File: src/rtl/sm3_pad_core.sv
// SM3 message padder: passes message words through, then appends 0x80, zero fill and the 64-bit bit length.
// Optional feature macro SM3_PAD_LEN_OVF_EN adds the sticky length-overflow flag pad_len_ovf_o.
module sm3_pad_core #(
    parameter int unsigned LEN_W = 64
) (
    input  logic        clk,
    input  logic        rst_n,
    input  logic [31:0] msg_inpt_d_i,
    input  logic        msg_inpt_vld_i,
    input  logic        msg_inpt_lst_i,
    input  logic [2:0]  msg_inpt_nb_i,
    output logic        msg_inpt_rdy_o,
    output logic [31:0] pad_otpt_d_o,
    output logic        pad_otpt_vld_o,
    output logic        pad_otpt_lst_o,
    input  logic        pad_otpt_rdy_i
`ifdef SM3_PAD_LEN_OVF_EN
    ,
    output logic        pad_len_ovf_o
`endif
);

    localparam int unsigned WCNT_W = 4;

    typedef enum logic [2:0] {
        ST_IDLE,
        ST_MSG,
        ST_PAD1,
        ST_PADZ,
        ST_LENH,
        ST_LENL
    } state_e;

    state_e              state_q, state_d;
    logic [WCNT_W-1:0]   wcnt_q, wcnt_d;
    logic [LEN_W-1:0]    len_q, len_d;

    logic                pass_c;
    logic                in_xfer_c;
    logic                out_xfer_c;
    logic                nb_four_c;
    logic [4:0]          sh_c;
    logic [31:0]         pad_word_c;
    logic [5:0]          add_bits_c;
    logic [63:0]         len64_c;
    logic [WCNT_W-1:0]   wcnt_inc_c;

    assign pass_c     = (state_q == ST_IDLE) || (state_q == ST_MSG);
    assign in_xfer_c  = pass_c && msg_inpt_vld_i && pad_otpt_rdy_i;
    assign out_xfer_c = pad_otpt_vld_o && pad_otpt_rdy_i;
    assign nb_four_c  = (msg_inpt_nb_i >= 3'd4);
    assign sh_c       = {msg_inpt_nb_i[1:0], 3'b000};
    // Keep the nb leading bytes, place 0x80 right after them, zero the rest.
    assign pad_word_c = (msg_inpt_d_i & ~(32'hFFFF_FFFF >> sh_c)) | (32'h8000_0000 >> sh_c);
    assign add_bits_c = (!msg_inpt_lst_i || nb_four_c) ? 6'd32 : {1'b0, msg_inpt_nb_i[1:0], 3'b000};
    assign len64_c    = 64'(len_q);
    assign wcnt_inc_c = wcnt_q + WCNT_W'(1);

    // Output datapath: pass-through in IDLE/MSG, register-driven in the pad states.
    always_comb begin
        msg_inpt_rdy_o = 1'b0;
        pad_otpt_vld_o = 1'b0;
        pad_otpt_lst_o = 1'b0;
        pad_otpt_d_o   = msg_inpt_d_i;
        case (state_q)
            ST_IDLE, ST_MSG: begin
                msg_inpt_rdy_o = pad_otpt_rdy_i;
                pad_otpt_vld_o = msg_inpt_vld_i;
                pad_otpt_d_o   = (msg_inpt_lst_i && !nb_four_c) ? pad_word_c : msg_inpt_d_i;
            end
            ST_PAD1: begin
                pad_otpt_vld_o = 1'b1;
                pad_otpt_d_o   = 32'h8000_0000;
            end
            ST_PADZ: begin
                pad_otpt_vld_o = 1'b1;
                pad_otpt_d_o   = 32'h0000_0000;
            end
            ST_LENH: begin
                pad_otpt_vld_o = 1'b1;
                pad_otpt_d_o   = len64_c[63:32];
            end
            ST_LENL: begin
                pad_otpt_vld_o = 1'b1;
                pad_otpt_lst_o = 1'b1;
                pad_otpt_d_o   = len64_c[31:0];
            end
            default: ;
        endcase
    end

`ifdef SM3_PAD_LEN_OVF_EN
    logic             ovf_q, ovf_d;
    logic [LEN_W:0]   sum_c;
    assign sum_c         = {1'b0, len_q} + (LEN_W+1)'(add_bits_c);
    assign pad_len_ovf_o = ovf_q;
`else
    logic [LEN_W-1:0] sum_c;
    assign sum_c = len_q + LEN_W'(add_bits_c);
`endif

    // Next-state, word index and length accumulation.
    always_comb begin
        state_d = state_q;
        wcnt_d  = out_xfer_c ? wcnt_inc_c : wcnt_q;
        len_d   = len_q;
        case (state_q)
            ST_IDLE, ST_MSG: begin
                if (in_xfer_c) begin
                    len_d = sum_c[LEN_W-1:0];
                    if (!msg_inpt_lst_i)          state_d = ST_MSG;
                    else if (nb_four_c)           state_d = ST_PAD1;
                    else if (wcnt_inc_c == 4'd14) state_d = ST_LENH;
                    else                          state_d = ST_PADZ;
                end
            end
            ST_PAD1: begin
                if (out_xfer_c) state_d = (wcnt_inc_c == 4'd14) ? ST_LENH : ST_PADZ;
            end
            ST_PADZ: begin
                if (out_xfer_c && wcnt_inc_c == 4'd14) state_d = ST_LENH;
            end
            ST_LENH: begin
                if (out_xfer_c) state_d = ST_LENL;
            end
            ST_LENL: begin
                if (out_xfer_c) begin
                    state_d = ST_IDLE;
                    len_d   = '0;
                end
            end
            default: state_d = ST_IDLE;
        endcase
    end

`ifdef SM3_PAD_LEN_OVF_EN
    // Sticky wrap flag; the first word of a new message clears it before a fresh wrap can set it.
    always_comb begin
        ovf_d = ovf_q;
        if (in_xfer_c) ovf_d = ((state_q == ST_IDLE) ? 1'b0 : ovf_q) | sum_c[LEN_W];
    end

    always_ff @(posedge clk or negedge rst_n) begin
        if (!rst_n) ovf_q <= 1'b0;
        else        ovf_q <= ovf_d;
    end
`endif

    always_ff @(posedge clk or negedge rst_n) begin
        if (!rst_n) begin
            state_q <= ST_IDLE;
            wcnt_q  <= '0;
            len_q   <= '0;
        end else begin
            state_q <= state_d;
            wcnt_q  <= wcnt_d;
            len_q   <= len_d;
        end
    end

endmodule

File: config.mk
export PLATFORM = ihp-sg13g2
export DESIGN_NAME = sm3_pad_core
export DESIGN_NICKNAME = d
export VERILOG_FILES = /design/src/rtl/sm3_pad_core.sv
export SDC_FILE = /design/constraint.sdc
export NUM_CORES = 1
export LEC_CHECK = 0
export ABC_AREA = 1
export BUFFER_PORTS_ARGS = -buffer_cell sg13g2_buf_2
export CORE_ASPECT_RATIO = 1.5
export CORE_UTILIZATION = 58
export CTS_CLUSTER_DIAMETER = 60
export DETAILED_ROUTE_END_ITERATION = 6
export HOLD_SLACK_MARGIN = 0.1
export PLACE_DENSITY = 0.82
export SYNTH_ARGS = -nofsm -noshare
export SYNTH_HDL_FRONTEND = slang
export SYNTH_SLANG_ARGS = --single-unit
File: constraint.sdc
create_clock -name clk -period 2.65 [get_ports clk]
set_input_delay 0.53 -clock clk [delete_from_list [all_inputs] [get_ports clk]]
set_output_delay 0.53 -clock clk [all_outputs]
set_load 0.03 [all_outputs]
## Word level (Yosys, flattened, before mapping)

Cells that the tools add are included.

| cells by class | value |
|---|---|
| reductions and logical operators | 15 |
| divide/modulo/power cells | 0 |
| $mul | 0 |
| add/subtract/negate cells | 2 |
| order comparisons | 1 |
| mux-type cells | 18 |
| bitwise operators | 3 |
| equality and inequality tests | 11 |
| shift operators | 2 |

Operators with widths:

| kind | count |
|---|---|
| 32-bit case mux with 5 select lines | 1 |
| 64-bit two-way mux | 2 |
| 64-bit case mux with 2 select lines | 1 |
| 64-bit by 6-bit adder with 64-bit output | 1 |
| 32-bit by 5-bit >> shifter with 32-bit output, first input constant | 2 |
| 32-bit AND | 1 |
| 32-bit two-way mux | 1 |
| 32-bit inverter | 1 |
| 32-bit OR | 1 |
| 3-bit two-way mux | 8 |
| 3-bit case mux with 5 select lines | 1 |
| 2-bit inequality test, second input constant | 5 |
| 3-bit by 2-bit == test with 1-bit output, second input constant | 2 |
| 3-bit == test, second input constant | 2 |
| 6-bit two-way mux | 1 |
| 1-bit logical AND | 5 |
| 5-bit AND reduction | 1 |
| 4-bit by 1-bit adder with 4-bit output, second input constant | 1 |
| 4-bit == test, second input constant | 1 |
| 4-bit OR reduction | 1 |
| 3-bit by 1-bit == test with 1-bit output, second input constant | 1 |
| 3-bit >= comparator, second input constant | 1 |
| 3-bit zero test | 1 |
| 3-bit AND reduction | 1 |
| other kinds (6) | 9 |

| word-level totals | value |
|---|---|
| memory bits (writable) | 0 |
| output and inout port bits | 35 |
| bits in registers | 71 |
| memories | 0 |
| bits in read-only memories | 0 |
| input port bits | 40 |
| latch bits | 0 |

## Longest topological paths before layout

Gate-level depths: netlist of the first run.

| logic depth | value |
|---|---|
| word-level depth | 7 |
| depth in mapped cells | 19 |
| gate-level depth less buffers | 18 |

## Worst setup path before layout of the first run

Ideal clock, no wire load.

| path | value |
|---|---|
| kind | input to register |
| start point | in msg_inpt_vld_i |
| end point | reg len_q[62], in the netlist len64_c[62] |
| data arrival time | 2.016 ns |
| slack | 0.511 ns |
| library setup time | 0.123 ns |
| buffers on the path | 1 |
| required time | 2.527 ns |
| cell stages on the path | 14 |
| cells stage by stage | inv_1 -> o21ai_1 -> nand2_1 -> nor2_1 -> buf_2 -> nor2_1 -> inv_1 -> nand3_1 -> nor2_2 -> nand2_2 -> nor2b_2 -> nand2_2 -> o21ai_1 -> a21oi_1 |

| between the ends | value |
|---|---|
| word-level cells in the longest chain between the ends | 4 |
| elaborated cells on any way between the ends | 7 |
| classes of those cells | 2 x eq/ne; 1 x mux; 4 x reduce/logical |

RTL lines:

| item | line | RTL |
|---|---|---|
| start: declaration | 9 | `input logic msg_inpt_vld_i,` |
| 1-bit case mux with 2 select lines | 65 | `case (state_q)` |
| net pad_otpt_vld_o | 14 | `output logic pad_otpt_vld_o,` |
| 1-bit logical AND | 50 | `assign out_xfer_c = pad_otpt_vld_o && pad_otpt_rdy_i;` |
| 2-bit inequality test (no source line) | n/a |  |
| 3-bit AND reduction (no source line) | n/a |  |
| end signal: assignment | 157 | `len_q <= len_d;` |
| end: declaration | 36 | `logic [LEN_W-1:0] len_q, len_d;` |

The timed path passes the listed nets, and every way through them passes these cells.
A chain may end at the register's enable or synchronous reset.

## Worst setup path in the final report of the first run

| path | value |
|---|---|
| start point | reg state_q[2] |
| end point | out pad_otpt_d_o[25] |

| between the ends | value |
|---|---|
| word-level cells in the longest chain between the ends | 3 |
| elaborated cells on any way between the ends | 8 |
| classes of those cells | 5 x eq/ne; 1 x mux; 2 x reduce/logical |

RTL lines:

| item | line | RTL |
|---|---|---|
| start: declaration | 34 | `state_e state_q, state_d;` |
| start signal: assignment | 155 | `state_q <= state_d;` |
| 3-bit by 1-bit == test with 1-bit output / 3-bit zero test (equally long branches) | 65 |  |
| 2-bit OR reduction | 65 |  |
| 32-bit case mux with 5 select lines * | 65 |  |
| end: declaration | 13 | `output logic [31:0] pad_otpt_d_o,` |

Every way passes the cells marked *; elsewhere a longest branch is shown, timed or not.

==> insert_results.sql, run 1 <==
INSERT INTO impl_metrics (metric_group, metric, value, unit) VALUES
('timing', 'drv_fanout', '1', ''),
('drt', 'drt-pass1-iter-count', '5', ''),
('drt', 'route.detailed.vias_per_inst', '6.59', ''),
('global_route', 'antenna_violations_before_repair', '0', ''),
('finish', 'layoutNonFillerInstCount', '736', ''),
('timing', 'layout_worst_path_cycle_share', '87.4', '%'),
('finish', 'final_nets', '766', ''),
('clocking', 'clock_sinks', '68', ''),
('clocking', 'clkTransAtPathRegs', '0.03', 'ns'),
('outcome', 'violations', 'max-fanout violations', ''),
('drt', 'wl_per_cell', '26.0', 'µm'),
('critical_path', 'worst_path_max_delay_cell', 'sg13g2_nor2_1', ''),
('synth', 'synth_cells', '616', ''),
('power', 'power-per-cell-area', '450', 'nW/µm²'),
('global_route', 'grt_max_degree', '17', ''),
('drt', 'detailroute.wirelength.metal4', '2.10', 'mm'),
('drt', 'drc', '0', ''),
('finish', 'layout_commonest_cell', 'sg13g2_inv_1', ''),
('hold_path', 'holdPathEnd', 'wcnt_q[0]', ''),
('timing', 'clock_skew', '0.00579', 'ns'),
('synth', 'syn_nets', '656', ''),
('drt', 'via_count', '4849', ''),
('timing', 'fin_tns_setup', '0', 'ns'),
('global_route', 'global_route_wire_length_before_repair', '30.0', 'mm'),
('placed_design', 'gp_routability_congestion', '0.546', ''),
('synth', 'synth.ff_latch_count', '68', ''),
('critical_path', 'critPathLaunchType', 'register', ''),
('global_route', 'grt_remaining_overflow', '0', ''),
('finish', 'fillCellCount', '635', ''),
('synth', 'synth.largest_area_cell', 'sg13g2_dfrbpq_1', ''),
('critical_path', 'worst_r2r_path_depth', '13', ''),
('placed_design', 'placedCellCount', '707', ''),
('placed_design', 'port_buffers', '74', ''),
('critical_path', 'worst-path-max-fanout', '7', ''),
('synth', 'synth.distinct_cells', '28', ''),
('die', 'row_count', '37', ''),
('timing', 'finalCriticalPeriod', '2.32', 'ns'),
('clocking', 'number_of_buffers_created_by_cts', '17', ''),
('drt', 'routed_wl', '19.1', 'mm'),
('critical_path', 'worst_ep_required_time', '2.12', 'ns'),
('timing', 'tightest_slew', '0.435', 'ns'),
('finish', 'postLayoutCoreUtil', '71.8', '%'),
('die', 'fp.coreArea', '13200', 'µm²'),
('timing', 'timing.fmax', '432', 'MHz'),
('critical_path', 'crit_chain', 'inv_1 > nor2_1 > inv_1 > nor2_1 > inv_1 > buf_1 > o21ai_1 > buf_2', ''),
('global_route', 'first_global_vias', '4497', ''),
('finish', 'layout.cells.most_common_list', 'sg13g2_inv_1 (122), sg13g2_buf_2 (76), sg13g2_o21ai_1 (75), sg13g2_nor2_1 (71), sg13g2_dfrbpq_1 (68)', ''),
('timing', 'timing.final.max_slew_violations', '0', ''),
('synth', 'synthTopCellsByArea', 'sg13g2_dfrbpq_1 (42%), sg13g2_o21ai_1 (8.6%), sg13g2_inv_1 (7.6%), sg13g2_nor2_1 (6.5%), sg13g2_nand2_1 (6.0%)', ''),
('drt', 'wl_metal2', '9.77', 'mm'),
('drt', 'detail-route-antenna-nets', '0', ''),
('clocking', 'cts_tree', 'done', ''),
('hold_path', 'whs_path_depth', '1', ''),
('critical_path', 'reg2reg_setup_slack', '0.34', 'ns'),
('die', 'die_h', '178', 'µm'),
('clocking', 'cts-root-to-sink-buffers', '2', ''),
('die', 'start_util', '59.5', '%'),
('critical_path', 'timing.critical_path.to_type', 'output port', ''),
('finish', 'antennaDiodeCount', '0', ''),
('outcome', 'status', 'finished with violations', ''),
('placed_design', 'place.detailed.hpwl', '15.6', 'mm'),
('hold_path', 'min-delay-path-class', 'reg -> reg', ''),
('clocking', 'master_cell_of_the_clock_root_buffer', 'sg13g2_buf_8', ''),
('finish', 'drive_above_1_share', '16.2', '%'),
('timing', 'grt_setup_unrepaired', 'false', ''),
('timing', 'worst_slew_margin_rel', '82.7', '%'),
('critical_path', 'path_common_cell', 'sg13g2_inv_1', ''),
('global_route', 'grtUsageTotal', '11.8', '%'),
('die', 'total_die_area', '23100', 'µm²'),
('power', 'total_power', '0.00427', 'W'),
('die', 'well_tap_count', '0', '');
synthesized netlist by cell type:
master,instances
sg13g2_dfrbpq_1,68
sg13g2_inv_1,110
sg13g2_inv_4,2
sg13g2_a221oi_1,3
sg13g2_nand2_2,4
sg13g2_nor3_2,5
sg13g2_buf_1,15
sg13g2_nor2b_1,9
sg13g2_nor2b_2,6
sg13g2_a21oi_1,22
sg13g2_nand2_1,65
sg13g2_o21ai_1,75
sg13g2_nor3_1,47
sg13g2_nand2b_1,10
sg13g2_inv_2,2
sg13g2_xnor2_1,6
sg13g2_a21oi_2,1
sg13g2_and2_1,4
sg13g2_nor2_1,71
sg13g2_nand3b_1,2
sg13g2_buf_2,2
sg13g2_nand3_1,30
sg13g2_and3_1,1
sg13g2_nand4_1,11
sg13g2_xor2_1,2
sg13g2_a22oi_1,29
sg13g2_nor4_1,9
sg13g2_nor2_2,5
per-stage QoR:
| step | instance area [µm²] | setup slack, ns |
|---|---|---|
| after floorplan | 7870 | 0.511 |
| after global placement | 8660 | 0.252 |
| after detailed placement | 8660 | 0.148 |
| after global routing | 9490 | 0.132 |
| after CTS | 9480 | 0.255 |
| final | 9490 | 0.334 |
flip-flops by register name (all words and copies together), names as in the netlist:
signal,flops
state_q,3
len64_c,61
wcnt_q,4
how the worst max path moves through the flow:
stage,endpoint,slack [ns],cells after the start
floorplan,len64_c[62],0.51,14
global placement,len64_c[57],0.25,19
detailed placement,len64_c[57],0.15,19
CTS,len64_c[62],0.25,13
global route,len64_c[62],0.13,13
finish,pad_otpt_d_o[25],0.33,8
metal layers:
layer | up-vias | global-route usage, %
Metal1 | 2327 | -
Metal2 | 2191 | 33.9
Metal3 | 326 | 15.3
Metal4 | 5 | 0.874
Metal5 | - | 0
kinds of logic after synthesis:
| kind of cell | share of synthesized area (%) |
|---|---|
| DFF | 42.3 |
| buffers and inverters | 9.69 |
| xor gates and xnor gates | 1.48 |
| AOI/OAI and AO/OA | 15.9 |
| and+or+nand+nor | 30.6 |
final cells by class:
type | count | area (µm²) | share of cell area [%]
Clock buffer | 17 | 749 | 7.90
Sequential cell | 68 | 3330 | 35.1
Inverter | 114 | 635 | 6.69
Multi-Input combinational cell | 417 | 3790 | 39.9
Clock inverter | 12 | 65.3 | 0.688
Timing Repair Buffer | 108 | 922 | 9.71
critical path, delay by kind of cell, from the launching register on:
kind	cells	cell delay [ns]
compound gates	1	0.14
buf+inv	5	0.74
flops	1	0.24
simple gates	2	0.40
power breakdown:
part | internal [W] | total (W) | switching, W
Clock | 0.000915 | 0.00128 | 0.000369
Combinational | 0.000336 | 0.00108 | 0.000739
Sequential | 0.00176 | 0.00191 | 0.000146
Total | 0.00301 | 0.00427 | 0.00125
repair_timing:
item                                    4_1_cts  5_1_grt
endpoints found under the setup margin        0        1
resized for setup                             0        1
hold buffers                                  0        0
setup buffers                                 0        0
No activity file was read; power rests on OpenSTA's default activity.
==> run 2: changes to the inputs <==
--- a/config.mk
+++ b/config.mk
@@ -7,12 +7,16 @@
 export LEC_CHECK = 0
 export ABC_AREA = 1
 export BUFFER_PORTS_ARGS = -buffer_cell sg13g2_buf_2
+export CELL_PAD_IN_SITES_DETAIL_PLACEMENT = 1
+export CELL_PAD_IN_SITES_GLOBAL_PLACEMENT = 2
 export CORE_ASPECT_RATIO = 1.5
-export CORE_UTILIZATION = 58
+export CORE_UTILIZATION = 35
 export CTS_CLUSTER_DIAMETER = 60
 export DETAILED_ROUTE_END_ITERATION = 6
+export GPL_TIMING_DRIVEN = 0
 export HOLD_SLACK_MARGIN = 0.1
-export PLACE_DENSITY = 0.82
+export PLACE_DENSITY_LB_ADDON = 0.1
+export SKIP_CTS_REPAIR_TIMING = 1
 export SYNTH_ARGS = -nofsm -noshare
 export SYNTH_HDL_FRONTEND = slang
 export SYNTH_SLANG_ARGS = --single-unit
==> insert_results.sql, run 2 (synthesized netlist as in run 1, its figures left out) <==
INSERT INTO impl_metrics (metric_group, metric, value, unit) VALUES
('critical_path', 'critPathMaxStageDelay', '0.18', 'ns'),
('clocking', 'cts_tree', 'done', ''),
('timing', 'setup-violations-final', '0', ''),
('global_route', 'grt_remaining_overflow', '0', ''),
('critical_path', 'worst_ep_required_time', '2.12', 'ns'),
('global_route', 'first_global_vias', '4881', ''),
('power', 'power_leakage', '753', 'nW'),
('finish', 'drive_above_1_share', '17.2', '%'),
('timing', 'clock_skew', '0.00793', 'ns'),
('clocking', 'clkTransAtPathRegs', '0.03', 'ns'),
('global_route', 'grtUsageTotal', '9.24', '%'),
('critical_path', 'arrival_time_at_the_worst_endpoint', '1.90', 'ns'),
('finish', 'layout_commonest_cell', 'sg13g2_inv_1', ''),
('outcome', 'status', 'finished with violations', ''),
('global_route', 'antenna_violations_before_repair', '0', ''),
('die', 'start_util', '35.6', '%'),
('drt', 'detail-route-antenna-nets', '0', ''),
('finish', 'antennaDiodeCount', '0', ''),
('clocking', 'cts-root-to-sink-buffers', '2', ''),
('finish', 'fillCellCount', '1662', ''),
('timing', 'drv_fanout', '1', ''),
('placed_design', 'gp_routability_congestion', '0.540', ''),
('power', 'power-per-cell-area', '451', 'nW/µm²'),
('drt', 'wl_per_cell', '30.9', 'µm'),
('critical_path', 'worst-path-max-fanout', '8', ''),
('critical_path', 'cpLargestDelayFamily', 'buffers and inverters', ''),
('critical_path', 'crit_chain', 'buf_2 > inv_4 > nand2_1 > inv_1 > o21ai_1 > buf_1 > buf_2 > nor2_1 > inv_1 > a22oi_1 > o21ai_1 > buf_2', ''),
('clocking', 'clock_sinks', '68', ''),
('timing', 'timing.fmax', '411', 'MHz'),
('timing', 'finalCriticalPeriod', '2.43', 'ns'),
('timing', 'timing.final.max_slew_violations', '0', ''),
('clocking', 'htree_num_levels', '4', ''),
('critical_path', 'worst_path_max_delay_cell', 'sg13g2_inv_1', ''),
('drt', 'drc', '0', ''),
('die', 'die_h', '219', 'µm'),
('outcome', 'violations', 'max-fanout violations', ''),
('drt', 'drt-pass1-iter-count', '4', ''),
('die', 'die_width', '157', 'µm'),
('die', 'row_count', '48', ''),
('critical_path', 'critPathLaunchType', 'input pin', ''),
('global_route', 'global_route_wire_length_before_repair', '34.8', 'mm'),
('drt', 'route.metal3.wl', '9.47', 'mm'),
('finish', 'area_overhead_of_the_layout_relative_to_synthesis', '22.2', '%'),
('timing', 'worst_slew_margin_rel', '81.7', '%'),
('finish', 'layoutNonFillerInstCount', '751', ''),
('clocking', 'number_of_buffers_created_by_cts', '17', ''),
('power', 'ir_worst_vdd', '8.45', 'mV'),
('critical_path', 'critical_path_class', 'in -> out', ''),
('finish', 'layout.cells.most_common_list', 'sg13g2_inv_1 (121), sg13g2_buf_2 (83), sg13g2_o21ai_1 (75), sg13g2_nor2_1 (70), sg13g2_dfrbpq_1 (68)', ''),
('critical_path', 'timing.critical_path.to_type', 'output port', ''),
('timing', 'layout_worst_path_cycle_share', '91.8', '%'),
('critical_path', 'worst-path-buf-inv', '7', ''),
('die', 'fp.coreArea', '22100', 'µm²'),
('hold_path', 'min-delay-path-class', 'reg -> reg', ''),
('timing', 'grt_setup_unrepaired', 'false', ''),
('finish', 'postLayoutCoreUtil', '43.5', '%'),
('die', 'total_die_area', '34400', 'µm²'),
('drt', 'via_count', '4626', ''),
('drt', 'detailroute.wirelength.metal4', '826', 'µm'),
('finish', 'final_nets', '781', ''),
('placed_design', 'port_buffers', '74', ''),
('timing', 'tightest_slew', '0.460', 'ns'),
('global_route', 'grt_max_degree', '17', ''),
('finish', 'layout.area.seq', '3330', 'µm²'),
('placed_design', 'placedCellCount', '718', ''),
('clocking', 'master_cell_of_the_clock_root_buffer', 'sg13g2_buf_8', ''),
('die', 'number_of_primary_i_o_pins', '75', ''),
('finish', 'multi_input_area', '3790', 'µm²'),
('critical_path', 'path_common_cell', 'sg13g2_buf_2', ''),
('timing', 'timing.final.hold_violations', '0', ''),
('drt', 'routed.top_layer', 'Metal5', ''),
('clocking', 'clkLatencyLatePin', '0.30', 'ns'),
('drt', 'drt_iter0_drc', '239', ''),
('drt', 'wl_metal2', '12.9', 'mm'),
('flow_run', 'drv.max_cap_violation_count', '0', ''),
('drt', 'route.detailed.vias_per_inst', '6.16', ''),
('drt', 'routed_wl', '23.2', 'mm'),
('placed_design', 'place.detailed.hpwl', '19.2', 'mm'),
('finish', 'largest_register_ff_count', '61', ''),
('die', 'well_tap_count', '0', '');
==> run 2: cell types whose count changed in the layout (fill, tap and decap cells not counted), sizes merged <==
cell,delta
buf,+15
==> run 2: worst paths after layout <==
check | startpoint | end | slack (ns) | cells past startpoint
max | msg_inpt_nb_i[2] | pad_otpt_d_o[18] | 0.22 | 12
min | wcnt_q[3] | wcnt_q[3] | 0.28 | 1
max reg2reg | len64_c[29] | len64_c[62] | 0.34 | 13
min reg2reg | wcnt_q[3] | wcnt_q[3] | 0.28 | 1
max in group asynchronous | rst_n | len64_c[13] | 1.35 | 5
min in group asynchronous | rst_n | len64_c[51] | 0.76 | 3
==> run 2: metal layers <==
| layer | GRT usage [%] | up-vias |
|---|---|---|
| Metal5 | 0 | - |
| Metal1 | - | 2370 |
| Metal4 | 0.217 | 2 |
| Metal3 | 13.6 | 93 |
| Metal2 | 24.2 | 2161 |
==> run 2: where the power goes <==
group / internal, W / switching, W
Clock: 0.000916 / 0.000399
Sequential: 0.00176 / 0.000148
Combinational: 0.000351 / 0.000761
Total: 0.00303 / 0.00131
==> run 2: cell type report <==
class                           instances  share of cell area, %
Timing Repair Buffer                  106                   9.53
Clock buffer                           17                   7.80
Multi-Input combinational cell        417                   39.4
Clock inverter                         12                  0.680
Buffer                                 17                   1.32
Inverter                              114                   6.63
Sequential cell                        68                   34.7
==> run 2: through the flow <==
| stage | power [W] | instance area, µm² | setup TNS, ns | worst slack, ns | hold WS (ns) |
|---|---|---|---|---|---|
| floorplan | 0.00257 | 7870 | 0 | 0.511 | 0.260 |
| global route | 0.00455 | 9610 | 0 | 0.0184 | 0.297 |
| CTS | 0.00437 | 9560 | 0 | 0.0172 | 0.282 |
| detailed placement | 0.00304 | 8740 | -0.875 | -0.0960 | 0.274 |
| finish | 0.00434 | 9610 | 0 | 0.218 | 0.280 |
| global placement | 0.00298 | 8540 | -0.00452 | -0.00452 | 0.273 |
==> run 3: changes to the inputs <==
==> constraint.sdc (replaced) <==
create_clock -name clk -period 2.4 [get_ports clk]
set_input_delay 0.48 -clock clk [delete_from_list [all_inputs] [get_ports clk]]
set_output_delay 0.48 -clock clk [all_outputs]
set_load 0.03 [all_outputs]
==> insert_results.sql, run 3 (synthesized netlist as in run 1, its figures left out) <==
INSERT INTO impl_metrics (metric_group, metric, value, unit) VALUES
('drt', 'route.detailed.vias_per_inst', '6.14', ''),
('power', 'power-per-cell-area', '489', 'nW/µm²'),
('critical_path', 'critPathMaxStageDelay', '0.20', 'ns'),
('critical_path', 'worst-path-max-fanout', '4', ''),
('drt', 'routed_wl', '23.5', 'mm'),
('drt', 'drc', '0', ''),
('clocking', 'number_of_buffers_created_by_cts', '17', ''),
('critical_path', 'path_common_cell', 'sg13g2_nand3_1', ''),
('critical_path', 'worst_ep_required_time', '2.57', 'ns'),
('critical_path', 'r2r-end', 'len64_c[62]', ''),
('die', 'well_tap_count', '0', ''),
('drt', 'detail-route-antenna-nets', '0', ''),
('finish', 'drive_above_1_share', '19.1', '%'),
('critical_path', 'critPathLaunchType', 'input pin', ''),
('finish', 'layoutNonFillerInstCount', '768', ''),
('timing', 'worst_slew_margin_rel', '87.9', '%'),
('global_route', 'global_route_wire_length_before_repair', '34.8', 'mm'),
('timing', 'timing.hold.ws', '0.280', 'ns'),
('timing', 'timing.fmax', '432', 'MHz'),
('timing', 'timing.final.max_slew_violations', '0', ''),
('critical_path', 'rr_startpoint', 'len64_c[29]', ''),
('clocking', 'cts-root-to-sink-buffers', '2', ''),
('timing', 'clock_skew', '0.00486', 'ns'),
('outcome', 'status', 'finished with violations', ''),
('critical_path', 'arrival_time_at_the_worst_endpoint', '2.49', 'ns'),
('finish', 'layout.area.seq', '3330', 'µm²'),
('placed_design', 'place.detailed.hpwl', '19.2', 'mm'),
('placed_design', 'place_ws', '-0.296', 'ns'),
('finish', 'fillCellCount', '1653', ''),
('timing', 'drv_fanout', '1', ''),
('finish', 'layout.cells.most_common_list', 'sg13g2_inv_1 (120), sg13g2_buf_2 (84), sg13g2_o21ai_1 (75), sg13g2_dfrbpq_1 (67), sg13g2_nor2_1 (65)', ''),
('timing', 'tightest_slew', '0.303', 'ns'),
('hold_path', 'hold_path_origin', 'wcnt_q[3]', ''),
('clocking', 'clkLatencyLatePin', '0.30', 'ns'),
('finish', 'largest_register_ff_count', '61', ''),
('finish', 'final_nets', '798', ''),
('critical_path', 'reg2reg_setup_slack', '0.25', 'ns'),
('drt', 'drt-pass1-iter-count', '4', ''),
('critical_path', 'crit_chain', 'buf_2 > inv_4 > nand3_1 > nor2_2 > a21oi_2 > nor2b_2 > nor2b_2 > nor3_2 > nand3_1 > buf_2 > buf_1 > nor3_1 > nand3_1 > nor3_1 > nand3_1 > nor3_2 > nand2_1 > nand2b_1 > nor2b_1', ''),
('power', 'ir_worst_vdd', '9.33', 'mV'),
('global_route', 'first_global_vias', '4881', ''),
('timing', 'setup-violations-final', '0', ''),
('clocking', 'cts_tree', 'done', ''),
('critical_path', 'worst_path_max_delay_cell', 'sg13g2_nand3_1', ''),
('clocking', 'clock_sinks', '68', ''),
('drt', 'drt_iter0_drc', '243', ''),
('die', 'fp.coreArea', '22100', 'µm²'),
('die', 'die_h', '219', 'µm'),
('die', 'row_count', '48', ''),
('drt', 'via_count', '4715', ''),
('hold_path', 'min-delay-path-class', 'reg -> reg', ''),
('die', 'total_die_area', '34400', 'µm²'),
('global_route', 'grt_max_degree', '17', ''),
('die', 'number_of_primary_i_o_pins', '75', ''),
('clocking', 'master_cell_of_the_clock_root_buffer', 'sg13g2_buf_8', ''),
('outcome', 'violations', 'max-fanout violations', ''),
('finish', 'layout_commonest_cell', 'sg13g2_inv_1', ''),
('timing', 'timing.final.hold_violations', '0', ''),
('power', 'total_power', '0.00481', 'W'),
('timing', 'setup_ws', '0.0863', 'ns'),
('placed_design', 'port_buffers', '74', ''),
('finish', 'area_overhead_of_the_layout_relative_to_synthesis', '25.0', '%'),
('critical_path', 'critical_path_class', 'in -> reg', ''),
('clocking', 'htree_num_levels', '4', ''),
('global_route', 'grt_remaining_overflow', '0', ''),
('critical_path', 'timing.critical_path.to_type', 'register', ''),
('drt', 'wl_per_cell', '30.6', 'µm'),
('hold_path', 'whs_path_depth', '1', ''),
('die', 'die_width', '157', 'µm'),
('timing', 'finalCriticalPeriod', '2.31', 'ns'),
('die', 'start_util', '35.6', '%'),
('global_route', 'antenna_violations_before_repair', '0', ''),
('placed_design', 'gp_routability_congestion', '0.540', ''),
('hold_path', 'holdPathEnd', 'wcnt_q[3]', ''),
('clocking', 'clkTransAtPathRegs', '0.03', 'ns'),
('global_route', 'grtUsageTotal', '9.24', '%'),
('critical_path', 'worst_r2r_path_depth', '13', ''),
('flow_run', 'drv.max_cap_violation_count', '0', ''),
('placed_design', 'placedCellCount', '718', ''),
('power', 'power_leakage', '741', 'nW'),
('finish', 'multi_input_area', '3850', 'µm²'),
('finish', 'antennaDiodeCount', '0', ''),
('timing', 'layout_worst_path_cycle_share', '96.4', '%');
==> run 3: report_power, final <==
part	total [W]	switching (W)	internal (W)
Combinational	0.00125	0.000850	0.000399
Clock	0.00145	0.000437	0.00101
Sequential	0.00211	0.000165	0.00195
==> run 3: cell type report <==
type,count,share of cell area [%]
repair buffers,123,11.0
clock inverters,12,0.664
plain buffers,17,1.31
flip-flops and latches,68,33.9
inverters,114,6.49
clock buffers,17,7.62
multi-input cells,417,39.1
==> run 3: critical path, delay by kind of cell <==
| family | cells | cell delay, ns |
|---|---|---|
| AOI/OAI and AO/OA | 1 | 0.09 |
| buffers and inverters | 4 | 0.30 |
| and+or+nand+nor | 14 | 1.62 |
==> run 3: worst max path at each step <==
stage,start,to,slack [ns],depth (start not counted)
after floorplan,msg_inpt_vld_i,len64_c[62],0.31,14
after global placement,msg_inpt_nb_i[2],len64_c[60],-0.20,18
after detailed placement,msg_inpt_nb_i[2],len64_c[60],-0.30,18
after CTS,state_q[2],len64_c[19],-0.23,15
after global routing,msg_inpt_nb_i[2],len64_c[47],-0.05,17
final,msg_inpt_nb_i[2],len64_c[63],0.09,19
==> run 3: per-layer routing <==
| layer | track usage (%) | up-vias | wire length (µm) |
|---|---|---|---|
| Metal4 | 0.217 | 2 | 832 |
| Metal1 | - | 2402 | - |
| Metal5 | 0 | - | 12 |
| Metal2 | 24.2 | 2215 | 13100 |
| Metal3 | 13.6 | 96 | 9540 |
==> run 3: per-stage QoR <==
stage,TNS (ns),area [µm²],util [%]
5_1_grt,-0.128,9840,44.5
2_1_floorplan,0,7870,-
6_report,0,9840,44.5
3_5_place_dp,-7.25,8740,39.5
4_1_cts,-3.65,9560,43.2
3_3_place_gp,-2.76,8540,38.6
